`src/rtl/digit_serial_adder.sv`:
```
// digit_serial_adder: multi-cycle two's-complement add/sub, DIGIT bits per clock with a registered ripple carry.
module digit_serial_adder #(
    parameter int WIDTH = 16,
    parameter int DIGIT = 4
) (
    input  logic             clk,
    input  logic             rst,
    input  logic             in_valid,
    output logic             in_ready,
    input  logic [WIDTH-1:0] a,
    input  logic [WIDTH-1:0] b,
    input  logic             sub,
    output logic             out_valid,
    input  logic             out_ready,
    output logic [WIDTH-1:0] sum,
    output logic             cout,
    output logic             ovf
);
    localparam int N  = WIDTH / DIGIT;
    localparam int CW = N > 1 ? $clog2(N) : 1;

    if (WIDTH < 2 || DIGIT < 1 || DIGIT > WIDTH || WIDTH % DIGIT != 0) begin : g_bad_params
        $error("digit_serial_adder: illegal WIDTH/DIGIT combination");
    end

    typedef enum logic [1:0] {IDLE, RUN, DONE} state_t;

    state_t           state;
    logic [WIDTH-1:0] sa;
    logic [WIDTH-1:0] sb;
    logic             carry;
    logic [CW-1:0]    cnt;
    logic [DIGIT:0]   dsum;
    logic             cin_msb;

    assign dsum     = {1'b0, sa[DIGIT-1:0]} + {1'b0, sb[DIGIT-1:0]} + {{DIGIT{1'b0}}, carry};
    // Carry into the digit's top bit recovered from its sum bit and operand bits.
    assign cin_msb  = sa[DIGIT-1] ^ sb[DIGIT-1] ^ dsum[DIGIT-1];
    assign in_ready = !rst && state == IDLE;

    always_ff @(posedge clk) begin
        if (rst) begin
            state     <= IDLE;
            cnt       <= '0;
            carry     <= 1'b0;
            sum       <= '0;
            cout      <= 1'b0;
            ovf       <= 1'b0;
            out_valid <= 1'b0;
        end else begin
            case (state)
                IDLE: if (in_valid) begin
                    sa    <= a;
                    sb    <= b ^ {WIDTH{sub}};
                    carry <= sub;
                    cnt   <= '0;
                    state <= RUN;
                end
                RUN: begin
                    for (int i = 0; i < N; i++)
                        if (cnt == CW'(i)) sum[i*DIGIT +: DIGIT] <= dsum[DIGIT-1:0];
                    carry <= dsum[DIGIT];
                    sa    <= sa >> DIGIT;
                    sb    <= sb >> DIGIT;
                    cnt   <= cnt + 1'b1;
                    if (cnt == CW'(N - 1)) begin
                        cout      <= dsum[DIGIT];
                        ovf       <= cin_msb ^ dsum[DIGIT];
                        out_valid <= 1'b1;
                        state     <= DONE;
                    end
                end
                DONE: if (out_ready) begin
                    out_valid <= 1'b0;
                    state     <= IDLE;
                end
                default: state <= IDLE;
            endcase
        end
    end
endmodule
```
`config.mk`:
```
export PLATFORM = ihp-sg13g2
export DESIGN_NAME = digit_serial_adder
export DESIGN_NICKNAME = d
export VERILOG_FILES = /design/src/rtl/digit_serial_adder.sv
export SDC_FILE = /design/constraint.sdc
export NUM_CORES = 1
export LEC_CHECK = 0
export CORE_MARGIN = 20
export CORE_UTILIZATION = 27
export DETAILED_ROUTE_END_ITERATION = 8
export DONT_BUFFER_PORTS = 1
export GPL_TIMING_DRIVEN = 0
export HOLD_SLACK_MARGIN = 0.15
export SLEW_MARGIN = 20
export SYNTH_ARGS = -nofsm -noshare
export SYNTH_HDL_FRONTEND = slang
export SYNTH_SLANG_ARGS = --single-unit
```
`constraint.sdc`:
```
create_clock -name clk -period 1 [get_ports clk]
set_input_delay 0.1 -clock clk [delete_from_list [all_inputs] [get_ports clk]]
set_output_delay 0.1 -clock clk [all_outputs]
set_load 0.005 [all_outputs]
```
==> summary.md, run 1 <==
| Metric | Value |
|---|---|
| Cell family with most CP delay | compound AO/OA/AOI/OAI gates |
| Failing checks | setup timing |
| Root Driver | buf_8 |
| Synth unique cells | 27 |
| Filler Cell Count | 1123 |
| Clk_skew | 0.00380 ns |
| Commonest cells after routing, fill and taps aside | tiehi, dfrbpq_1, o21ai_1 |
| YS warnings | 1 |
| Largest net degree at the start of global routing | 9 |
| Sink Count | 56 |
| Tcrit/Tclk final | 1.14 |
| I/O Pins | 57 |
| Placed instance area | 0.00583 mm² |
| Row count | 36 |
| GR Overflow Total | 0 |
| Final instance area | 0.00780 mm² |
| Drt first-iter violations | 191 |
| RSZ-0062 raised after global routing | true |
| Slew @ Worst Pin | 0.236 ns |
| Bufs on Longest Clock Path | 2 |
| Final setup viols | 17 |
| # port buffers | 0 |
| Final wirelength | 12500 µm |
| Cell depth of the worst setup path | 7 |
| Power Density | 748 mW/mm² |
| Metal2 wire length | 6960 µm |
| FF-to-FF End | carry$_SDFFE_PP0P_ |
| Vias per cell | 5.59 |
| Max Slew Vio Count | 0 |
| R2R cell count | 7 |
| Final Worst Setup Slack | -0.137 ns |
| Syn Area/Cell | 16.0 µm² |
| Yosys reg bits | 56 |
| Outcome | finished with violations |
| Hold Vio Cnt, Final | 0 |
| Drt first pass iters | 4 |
| Share of layout cells above drive strength 1 | 0.237 |
| Initial Util | 0.278 |
| Crit path max fanout | 5 |
| Htree depth | 3 |
| Worst Setup End Kind | flip-flop |
| Initial antenna violation count | 0 |
| Required @ worst endpoint | 1.05 ns |
| Gpl congestion | 0.509 |
| Setup TNS | -1.59 ns |
| Setup CP Type | flip-flop to flip-flop |
| Hold WC Path Type | input port to flip-flop |
| Post-synthesis cell area | 0.00529 mm² |
| # Max-Cap Violations | 0 |
| Reg clk slew, reported paths | 0.04 ns |
| Max stage delay on crit path | 0.22 ns |
| Minimum clock period | 1.14 ns |
| Worst Hold Launch | b[8] |
| Buffers & Inverters on Critical Path | 2 |
| Sequential fraction of the synthesis area | 0.519 |
| Later-pin clock latency in the skew report | 0.18 ns |
| CTS buffer count | 9 |
| Startpoint Class | flip-flop |
| Crit path arrival time | 1.18 ns |
| Post-DRT Antenna Nets | 0 |
| Nets | 525 |
| Critical path, cell by cell | o21ai_1 > buf_2 > a21o_2 > a22oi_1 > buf_2 > a21oi_2 > o21ai_1 |
| Detailed-route DRC error count | 0 |
| Die area | 0.0324 mm² |
| Detail Placement HPWL | 8620 µm |
| Vias in the first global route | 2747 |
| Core Region | 0.0190 mm² |
| Max-fanout violation count | 0 |
| Via Count | 2715 |
| Rel. slew slack | 0.906 |
| Peak supply drop | 0.00524 V |
| Worst hold slack | 0.146 ns |
| CTS tree | done |
| Metal3 routed WL | 5070 µm |
| R2R Path Start | sb[0]$_DFFE_PP_ |
| Fmax achieved | 879 MHz |
| R2r setup slk | -0.14 ns |
| First-pass GRT wire length | 18400 µm |
| DR WL/cell | 25.8 µm |
| Pleak | 0.768 µW |
| Routed wl Metal4 | 476 µm |
| Slowest CP cell | dfrbpq_2 |
| Die height | 180 µm |
| Hold Crit Depth | 4 |
| Ant. Diodes | 0 |
| Gate count of the mapped netlist | 330 |
| Tap cells | 0 |
| Hold Path End | sb[8]$_DFFE_PP_ |
| Chip Width | 180 µm |
| Total track usage | 0.0511 |
| Area growth, synth to finish | 47.4% |
| Commonest non-fill, non-tap cell in the layout | tiehi |
[area by class of cell]
cell class / instances / area, µm² / area share
Sequential cell: 56 / 2750 / 0.353
Multi-Input combinational cell: 241 / 2470 / 0.316
Tie cell: 56 / 406 / 0.0521
Buffer: 18 / 448 / 0.0575
Timing Repair Buffer: 98 / 1470 / 0.188
Clock buffer: 9 / 212 / 0.0272
Inverter: 8 / 43.5 / 0.00558
[flip-flops by register name (all words and copies together) (netlist names)]
register,cells
carry,1
cnt,2
cout,1
out_valid,1
ovf,1
sa,16
sb,16
state,2
sum,16
[how the worst max path moves through the flow]
stage                                end                  start
floorplan           sum[11]$_SDFFE_PP0P_        sb[0]$_DFFE_PP_
global placement     sum[3]$_SDFFE_PP0P_  state[0]$_SDFFE_PP0P_
detailed placement       sb[8]$_DFFE_PP_  state[0]$_SDFFE_PP0P_
CTS                  sum[3]$_SDFFE_PP0P_        sa[1]$_DFFE_PP_
global route         sum[7]$_SDFFE_PP0P_        sb[0]$_DFFE_PP_
finish                carry$_SDFFE_PP0P_        sb[0]$_DFFE_PP_
[metrics by stage]
| step | worst slack, ns | total power [µW] | util | std cells |
|---|---|---|---|---|
| 3_5_place_dp | -0.511 | 4150 | 0.307 | 404 |
| 6_report | -0.137 | 5830 | 0.410 | 486 |
| 4_1_cts | -0.105 | 5750 | 0.392 | 472 |
| 5_1_grt | -0.174 | 6070 | 0.410 | 486 |
| 2_1_floorplan | 0.0176 | 3950 | - | 385 |
| 3_3_place_gp | -0.221 | 4100 | 0.299 | 385 |
[cells in the mapped netlist, drive strengths merged]
library cell | n | area, µm²
xnor2 | 23 | 334
nand2 | 48 | 352
or2 | 1 | 9.07
a221oi | 1 | 14.5
nor2b | 2 | 18.1
a21o | 6 | 78.0
a21oi | 47 | 437
nor3 | 9 | 81.6
and3 | 1 | 12.7
nor2 | 18 | 131
inv | 8 | 43.5
o21ai | 45 | 408
a22oi | 2 | 21.7
mux2 | 2 | 36.3
nand2b | 9 | 81.6
nand3 | 11 | 99.8
tiehi | 1 | 7.26
buf | 24 | 221
and2 | 12 | 109
or3 | 1 | 12.7
nand3b | 3 | 38.1
dfrbpq | 56 | 2740
[what timing repair did]
| action | in CTS | in global routing |
|---|---|---|
| setup buffers | 35 | 20 |
| pin swaps | 43 | 23 |
| resized for setup | 102 | 45 |
| endpoints found under the setup margin | 55 | 52 |
| hold buffers | 26 | 1 |
| endpoints found under the hold margin | 29 | 1 |
[power by group]
part           switching [µW]  total, µW  internal, µW
Sequential                127       3480          3360
Combinational             533       1130           600
Clock                     554       1220           664
[layer usage]
layer / track usage / part of all wire
Metal4: 0 / 0.038
Metal2: 0.133 / 0.56
Metal3: 0.0777 / 0.40
Metal5: 0 / 0.0018
[worst register-to-register path, stage by stage (launching register included)]
cell and delay, ns:
dfrbpq_2 0.22, o21ai_1 0.11, buf_2 0.12, a21o_2 0.15, a22oi_1 0.12, buf_2 0.11, a21oi_2 0.08, o21ai_1 0.10
[cells by family (layout without fill, tap and decap cells)]
kind of cell | after synthesis | after routing | synth area share
other cells | 1 | 56 | 0.00137
simple gates | 115 | 115 | 0.179
compound gates | 101 | 101 | 0.181
mux | 2 | 2 | 0.00686
xor+xnor | 23 | 23 | 0.0631
buf+inv | 32 | 133 | 0.0501
flops | 56 | 56 | 0.519
Power figures use the tool's default switching activity.
==> run 2: changes to the inputs <==
Settings changed: CELL_PAD_IN_SITES_DETAIL_PLACEMENT set to 0, CELL_PAD_IN_SITES_GLOBAL_PLACEMENT set to 1, PLACE_DENSITY_LB_ADDON set to 0.1.
==> summary.md, run 2 (synthesis results as in run 1) <==
| Metric | Value |
|---|---|
| Fmax achieved | 965 MHz (+9.7%) |
| Rel. slew slack | 0.905 (about the same) |
| Worst hold slack | 0.153 ns (+0.00656 ns) |
| Root Driver | buf_8 |
| GR Overflow Total | 0 (unchanged) |
| Largest net degree at the start of global routing | 9 (unchanged) |
| Minimum clock period | 1.04 ns (-0.101 ns) |
| Top Registers | sa (16), sb (16), sum (16) |
| R2r setup slk | -0.04 ns (+0.10 ns) |
| Total track usage | 0.0527 (+0.00161) |
| Comb power frac | 0.193 (about the same) |
| Hold Path End | sb[2]$_DFFE_PP_ |
| Hold WC Path Type | input port to flip-flop |
| Drt first-iter violations | 97 (-49%) |
| Failing checks | setup timing |
| Initial Util | 0.278 (unchanged) |
| DR WL/cell | 25.1 µm (-2.5%) |
| Final core occ | 0.416 (+0.00535) |
| R2R Path Start | sb[0]$_DFFE_PP_ |
| Critical path, cell by cell | o21ai_1 > buf_2 > a21oi_2 > o21ai_1 > a221oi_1 > buf_2 > o21ai_1 |
| Via Count | 2551 (-6.0%) |
| Tap cells | 0 (unchanged) |
| Crit path arrival time | 1.09 ns (-0.09 ns) |
| Drt first pass iters | 4 (unchanged) |
| Core Region | 0.0190 mm² (unchanged) |
| Final instance area | 0.00790 mm² (+1.3%) |
| Clk pwr share | 0.210 (about the same) |
| Tcrit/Tclk final | 1.04 (-0.101) |
| Worst Hold Launch | b[2] |
| # port buffers | 0 (unchanged) |
| Share of layout cells above drive strength 1 | 0.235 (-0.00206) |
| Post-DRT Antenna Nets | 0 (unchanged) |
| I/O Pins | 57 (unchanged) |
| Crit path max fanout | 5 (unchanged) |
| Later-pin clock latency in the skew report | 0.18 ns (about the same) |
| Slew @ Worst Pin | 0.237 ns (+0.000702 ns) |
| Internal | 4640 µW (+0.38%) |
| Ant. Diodes | 0 (unchanged) |
| Slowest CP cell | dfrbpq_2 |
| Hold Vio Cnt, Final | 0 (unchanged) |
| Buffers & Inverters on Critical Path | 2 (unchanged) |
| Max Slew Vio Count | 0 (unchanged) |
| Total power | 5820 µW (-0.22%) |
| Final Worst Setup Slack | -0.0363 ns (+0.101 ns) |
| Bufs on Longest Clock Path | 2 (unchanged) |
| # Max-Cap Violations | 0 (unchanged) |
| Final wirelength | 12200 µm (-2.5%) |
| Startpoint Class | flip-flop |
| Detail Placement HPWL | 9130 µm (+6.0%) |
| Commonest cells after routing, fill and taps aside | tiehi, dfrbpq_1, o21ai_1 |
| Max-fanout violation count | 0 (unchanged) |
| Die area | 0.0324 mm² (unchanged) |
| Gpl congestion | 0.494 (-3.0%) |
| Reg clk slew, reported paths | 0.03 ns (about the same) |
| Commonest non-fill, non-tap cell in the layout | tiehi |
| Power Density | 737 mW/mm² (-1.5%) |
| Required @ worst endpoint | 1.05 ns (about the same) |
| Clk_skew | 0.00253 ns (-0.00127 ns) |
| R2R cell count | 7 (unchanged) |
| Cell family with most CP delay | compound AO/OA/AOI/OAI gates |
| RSZ-0062 raised after global routing | true |
| Outcome | finished with violations |
| Hold Crit Depth | 4 (unchanged) |
| Vias in the first global route | 2687 (-2.2%) |
| Die height | 180 µm (unchanged) |
| Setup CP Type | flip-flop to flip-flop |
| Worst Setup End Kind | flip-flop |
| Vias per cell | 5.25 (-6.0%) |
| Sw frac | 0.203 (-0.00481) |
| Max stage delay on crit path | 0.20 ns (-0.02 ns) |
| Nets | 525 (unchanged) |
| Initial antenna violation count | 0 (unchanged) |
| Place WS | -0.558 ns (-0.0473 ns) |
| Pleak | 0.752 µW (-2.1%) |
| Row count | 36 (unchanged) |
| Placed instance area | 0.00583 mm² (unchanged) |
| Sink Count | 56 (unchanged) |
| Peak supply drop | 0.0146 V (+180%) |
| CTS buffer count | 9 (unchanged) |
| Area growth, synth to finish | 49.3% |
| First-pass GRT wire length | 18500 µm (+0.39%) |
| Htree depth | 3 (unchanged) |
| CP most frequent cell | o21ai_1 |
| CTS tree | done |
| Detailed-route DRC error count | 0 (unchanged) |
| Chip Width | 180 µm (unchanged) |
| Final setup viols | 12 (-5) |
| FF-to-FF End | sum[7]$_SDFFE_PP0P_ |
| Sequential share of power | 0.597 (about the same) |
| Net load switching power | 1180 µW (-2.5%) |
run 2: cell count changes in the layout (fill, tap and decap cells not counted), moves of 2 or more:
cell           delta
a21oi_2           +5
nand2_1          +10
buf_2             -5
buf_1             -2
nor3_2            +2
nor3_1            -2
a21oi_1           -5
dlygate4sd3_1     +5
nand2_2          -10
buf_4             +2
run 2: worst register-to-register path: cells and delay by family (launching register included):
family,cells,stage delay [ns]
DFF,1,0.20
AOI/OAI and AO/OA,5,0.46
buffers and inverters,2,0.24
run 2: stage by stage:
step                TNS, ns  instances
global route          -2.61        486
floorplan                 0        385
global placement     -11.70        385
detailed placement   -18.78        404
finish               -0.232        486
CTS                  -0.879        475
run 2: layer usage:
layer   up-vias  routed length (µm)  global-route usage  part of all wire
Metal1     1419                   -                   -                 -
Metal2     1109                6810               0.133              0.56
Metal3       23                5300              0.0835              0.43
Metal4        0                 105                   0            0.0086
Metal5        -                   0                   0                 0
run 2: final cells by class:
type / count / area (µm²)
buffer: 19 / 452
tie: 56 / 406
inverter: 8 / 43.5
multi-input combinational: 241 / 2480
sequential: 56 / 2760
fill: 1188 / 11100
timing repair buffer: 97 / 1550
clock buffer: 9 / 212
run 2: power by group through the flow:
stage               logic [µW]  clock network (µW)  registers, µW
global route              1240                1340           3500
CTS                       1050                1280           3470
detailed placement         666                   0           3490
finish                    1120                1220           3480
floorplan                  492                   0           3450
global placement           637                   0           3490
run 2: timing repair:
| action | in CTS | in global routing |
|---|---|---|
| endpoints found under the setup margin | 55 | 54 |
| resized for setup | 95 | 47 |
| pin swaps | 32 | 32 |
| setup buffers | 34 | 14 |
| hold buffers | 30 | 1 |
| endpoints found under the hold margin | 32 | 1 |
| gates cloned | 0 | 0 |
run 2: worst max path at each step:
stage          slack, ns  cells past startpoint                   end                  start
2_1_floorplan       0.02                      5  sum[11]$_SDFFE_PP0P_        sb[0]$_DFFE_PP_
3_3_place_gp       -0.29                      6   sum[3]$_SDFFE_PP0P_  state[0]$_SDFFE_PP0P_
3_5_place_dp       -0.56                      8       sb[9]$_DFFE_PP_  state[0]$_SDFFE_PP0P_
4_1_cts            -0.06                      7  sum[11]$_SDFFE_PP0P_        sa[1]$_DFFE_PP_
5_1_grt            -0.14                      7   sum[7]$_SDFFE_PP0P_        sb[0]$_DFFE_PP_
6_report           -0.04                      7   sum[7]$_SDFFE_PP0P_        sb[0]$_DFFE_PP_
==> run 3: changes to the inputs <==
Settings changed: PLACE_DENSITY set to 0.53, PLACE_DENSITY_LB_ADDON 0.1 to not set.
==> summary.md, run 3 (synthesis results as in run 1) <==
| Metric | Value |
|---|---|
| Final setup viols | 15 (+3) |
| Hold Vio Cnt, Final | 0 (unchanged) |
| Ant. Diodes | 0 (unchanged) |
| DR WL/cell | 25.0 µm (-0.57%) |
| Setup CP Type | flip-flop to flip-flop |
| Top Registers | sa (16), sb (16), sum (16) |
| Rel. slew slack | 0.902 (-0.00348) |
| Drt first pass iters | 4 (unchanged) |
| Worst Setup End Kind | flip-flop |
| Htree depth | 3 (unchanged) |
| Vias per cell | 5.19 (-1.2%) |
| Critical path origin | sb[0]$_DFFE_PP_ |
| Die area | 0.0324 mm² (unchanged) |
| R2r setup slk | -0.06 ns (-0.03 ns) |
| Crit path max fanout | 4 (-1) |
| Vias in the first global route | 2732 (+1.7%) |
| Gpl congestion | 0.502 (+1.5%) |
| CTS tree | done |
| First-pass GRT wire length | 18300 µm (-0.97%) |
| Minimum clock period | 1.06 ns (+0.0252 ns) |
| Fmax achieved | 942 MHz (-2.4%) |
| Final Worst Setup Slack | -0.0615 ns (-0.0252 ns) |
| Clk_skew | 0.00302 ns (+0.000492 ns) |
| Tap cells | 0 (unchanged) |
| Chip Width | 180 µm (unchanged) |
| Detail Placement HPWL | 8720 µm (-4.5%) |
| Via Count | 2500 (-2.0%) |
| Bufs on Longest Clock Path | 2 (unchanged) |
| # Max-Cap Violations | 0 (unchanged) |
| Net load switching power | 1170 µW (-0.76%) |
| Startpoint Class | flip-flop |
| Detailed-route DRC error count | 0 (unchanged) |
| Final core occ | 0.401 (-0.0152) |
| Slew @ Worst Pin | 0.246 ns (+0.00873 ns) |
| Sequential share of power | 0.604 (+0.007) |
| Commonest non-fill, non-tap cell in the layout | tiehi |
| FF-to-FF End | ovf$_SDFFE_PP0P_ |
| Placed cells | 404 (unchanged) |
| Required @ worst endpoint | 1.05 ns (about the same) |
| # port buffers | 0 (unchanged) |
| I/O Pins | 57 (unchanged) |
| CP Capture Point | ovf$_SDFFE_PP0P_ |
| Peak supply drop | 0.00701 V (-52%) |
| Place WS | -0.552 ns (+0.00677 ns) |
| Power Density | 756 mW/mm² (+2.7%) |
| Max-fanout violation count | 0 (unchanged) |
| Largest net degree at the start of global routing | 9 (unchanged) |
| Sw frac | 0.204 (+0.000661) |
| Reg clk slew, reported paths | 0.03 ns (about the same) |
| Tcrit/Tclk final | 1.06 (+0.0252) |
| Internal | 4580 µW (-1.2%) |
| Hold WC Path Type | input port to flip-flop |
| Initial Util | 0.278 (unchanged) |
| Root Driver | buf_8 |
| R2R Path Start | sb[0]$_DFFE_PP_ |
| Drt first-iter violations | 106 (+9.3%) |
| Area growth, synth to finish | 43.9% |
| CTS buffer count | 9 (unchanged) |
| Crit path arrival time | 1.12 ns (+0.03 ns) |
| Comb power frac | 0.186 (-0.007) |
| Share of layout cells above drive strength 1 | 0.224 (-0.0105) |
| RSZ-0062 raised after global routing | true |
| Die height | 180 µm (unchanged) |
| Post-DRT Antenna Nets | 0 (unchanged) |
| Later-pin clock latency in the skew report | 0.18 ns (about the same) |
| GR Overflow Total | 0 (unchanged) |
| Max Slew Vio Count | 0 (unchanged) |
| Total track usage | 0.0511 (-0.00161) |
| Outcome | finished with violations |
| Final wirelength | 12000 µm (-1.4%) |
| Initial antenna violation count | 0 (unchanged) |
| Row count | 36 (unchanged) |
| Final Non-Filler Cells | 482 (-0.82%) |
| R2R cell count | 7 (unchanged) |
| Core Region | 0.0190 mm² (unchanged) |
| Failing checks | setup timing |
| Filler Cell Count | 1196 (+0.67%) |
| Sink Count | 56 (unchanged) |
| Pleak | 0.763 µW (+1.6%) |
| Clk pwr share | 0.210 (about the same) |
| Commonest cells after routing, fill and taps aside | tiehi, dfrbpq_1, o21ai_1 |
| Nets | 521 (-0.76%) |
[run 3: timing repair]
item	CTS	global route
setup buffers	38	9
pin swaps	28	16
endpoints found under the hold margin	32	0
resized for setup	88	42
hold buffers	29	0
endpoints found under the setup margin	55	54
[run 3: power by group through the flow]
stage | combinational, µW | sequential [µW] | clock, µW
after global placement | 639 | 3490 | 0
final | 1070 | 3480 | 1210
after global routing | 1180 | 3500 | 1340
after detailed placement | 672 | 3490 | 0
after floorplan | 492 | 3450 | 0
after CTS | 1030 | 3460 | 1270
[run 3: through the flow]
| stage | hold WS [ns] | TNS (ns) | total power [µW] | instance area [µm²] |
|---|---|---|---|---|
| after floorplan | 0.199 | 0 | 3950 | 5690 |
| after global placement | 0.204 | -10.94 | 4130 | 5690 |
| after detailed placement | 0.205 | -17.48 | 4160 | 5830 |
| after CTS | 0.125 | -0.596 | 5760 | 7390 |
| after global routing | 0.175 | -2.01 | 6020 | 7610 |
| final | 0.165 | -0.426 | 5760 | 7610 |
[run 3: worst min path at each step]
| stage | startpoint | end | slack [ns] | cells after the start |
|---|---|---|---|---|
| after global routing | b[7] | sb[7]$_DFFE_PP_ | 0.18 | 4 |
| final | b[7] | sb[7]$_DFFE_PP_ | 0.17 | 4 |
| after detailed placement | a[14] | sa[14]$_SDFFCE_PP0P_ | 0.21 | 2 |
| after global placement | a[14] | sa[14]$_SDFFCE_PP0P_ | 0.20 | 2 |
| after floorplan | a[12] | sa[12]$_SDFFCE_PP0P_ | 0.20 | 2 |
| after CTS | in_valid | cnt[1]$_SDFFE_PP0P_ | 0.12 | 3 |
[run 3: final cells by class]
type,count,area (µm²),share of cell area
multi-input cells,241,2450,0.322
flip-flops and latches,56,2760,0.362
tie cells,56,406,0.0534
repair buffers,93,1350,0.177
clock buffers,9,212,0.0279
plain buffers,19,397,0.0522
inverters,8,43.5,0.00572
[run 3: routing by layer]
layer | GRT usage | vias up | routed length [µm]
Metal4 | 0 | 0 | 167
Metal5 | 0 | - | 0
Metal1 | - | 1405 | -
Metal2 | 0.127 | 1062 | 6610
Metal3 | 0.0826 | 33 | 5270
[run 3: critical path, stage by stage, from the launching register on]
cell and delay (ns):
dfrbpq_2 0.20, o21ai_1 0.09, buf_2 0.10, buf_1 0.06, a21o_1 0.10, a22oi_1 0.12
mux2_1 0.20, a21oi_1 0.07
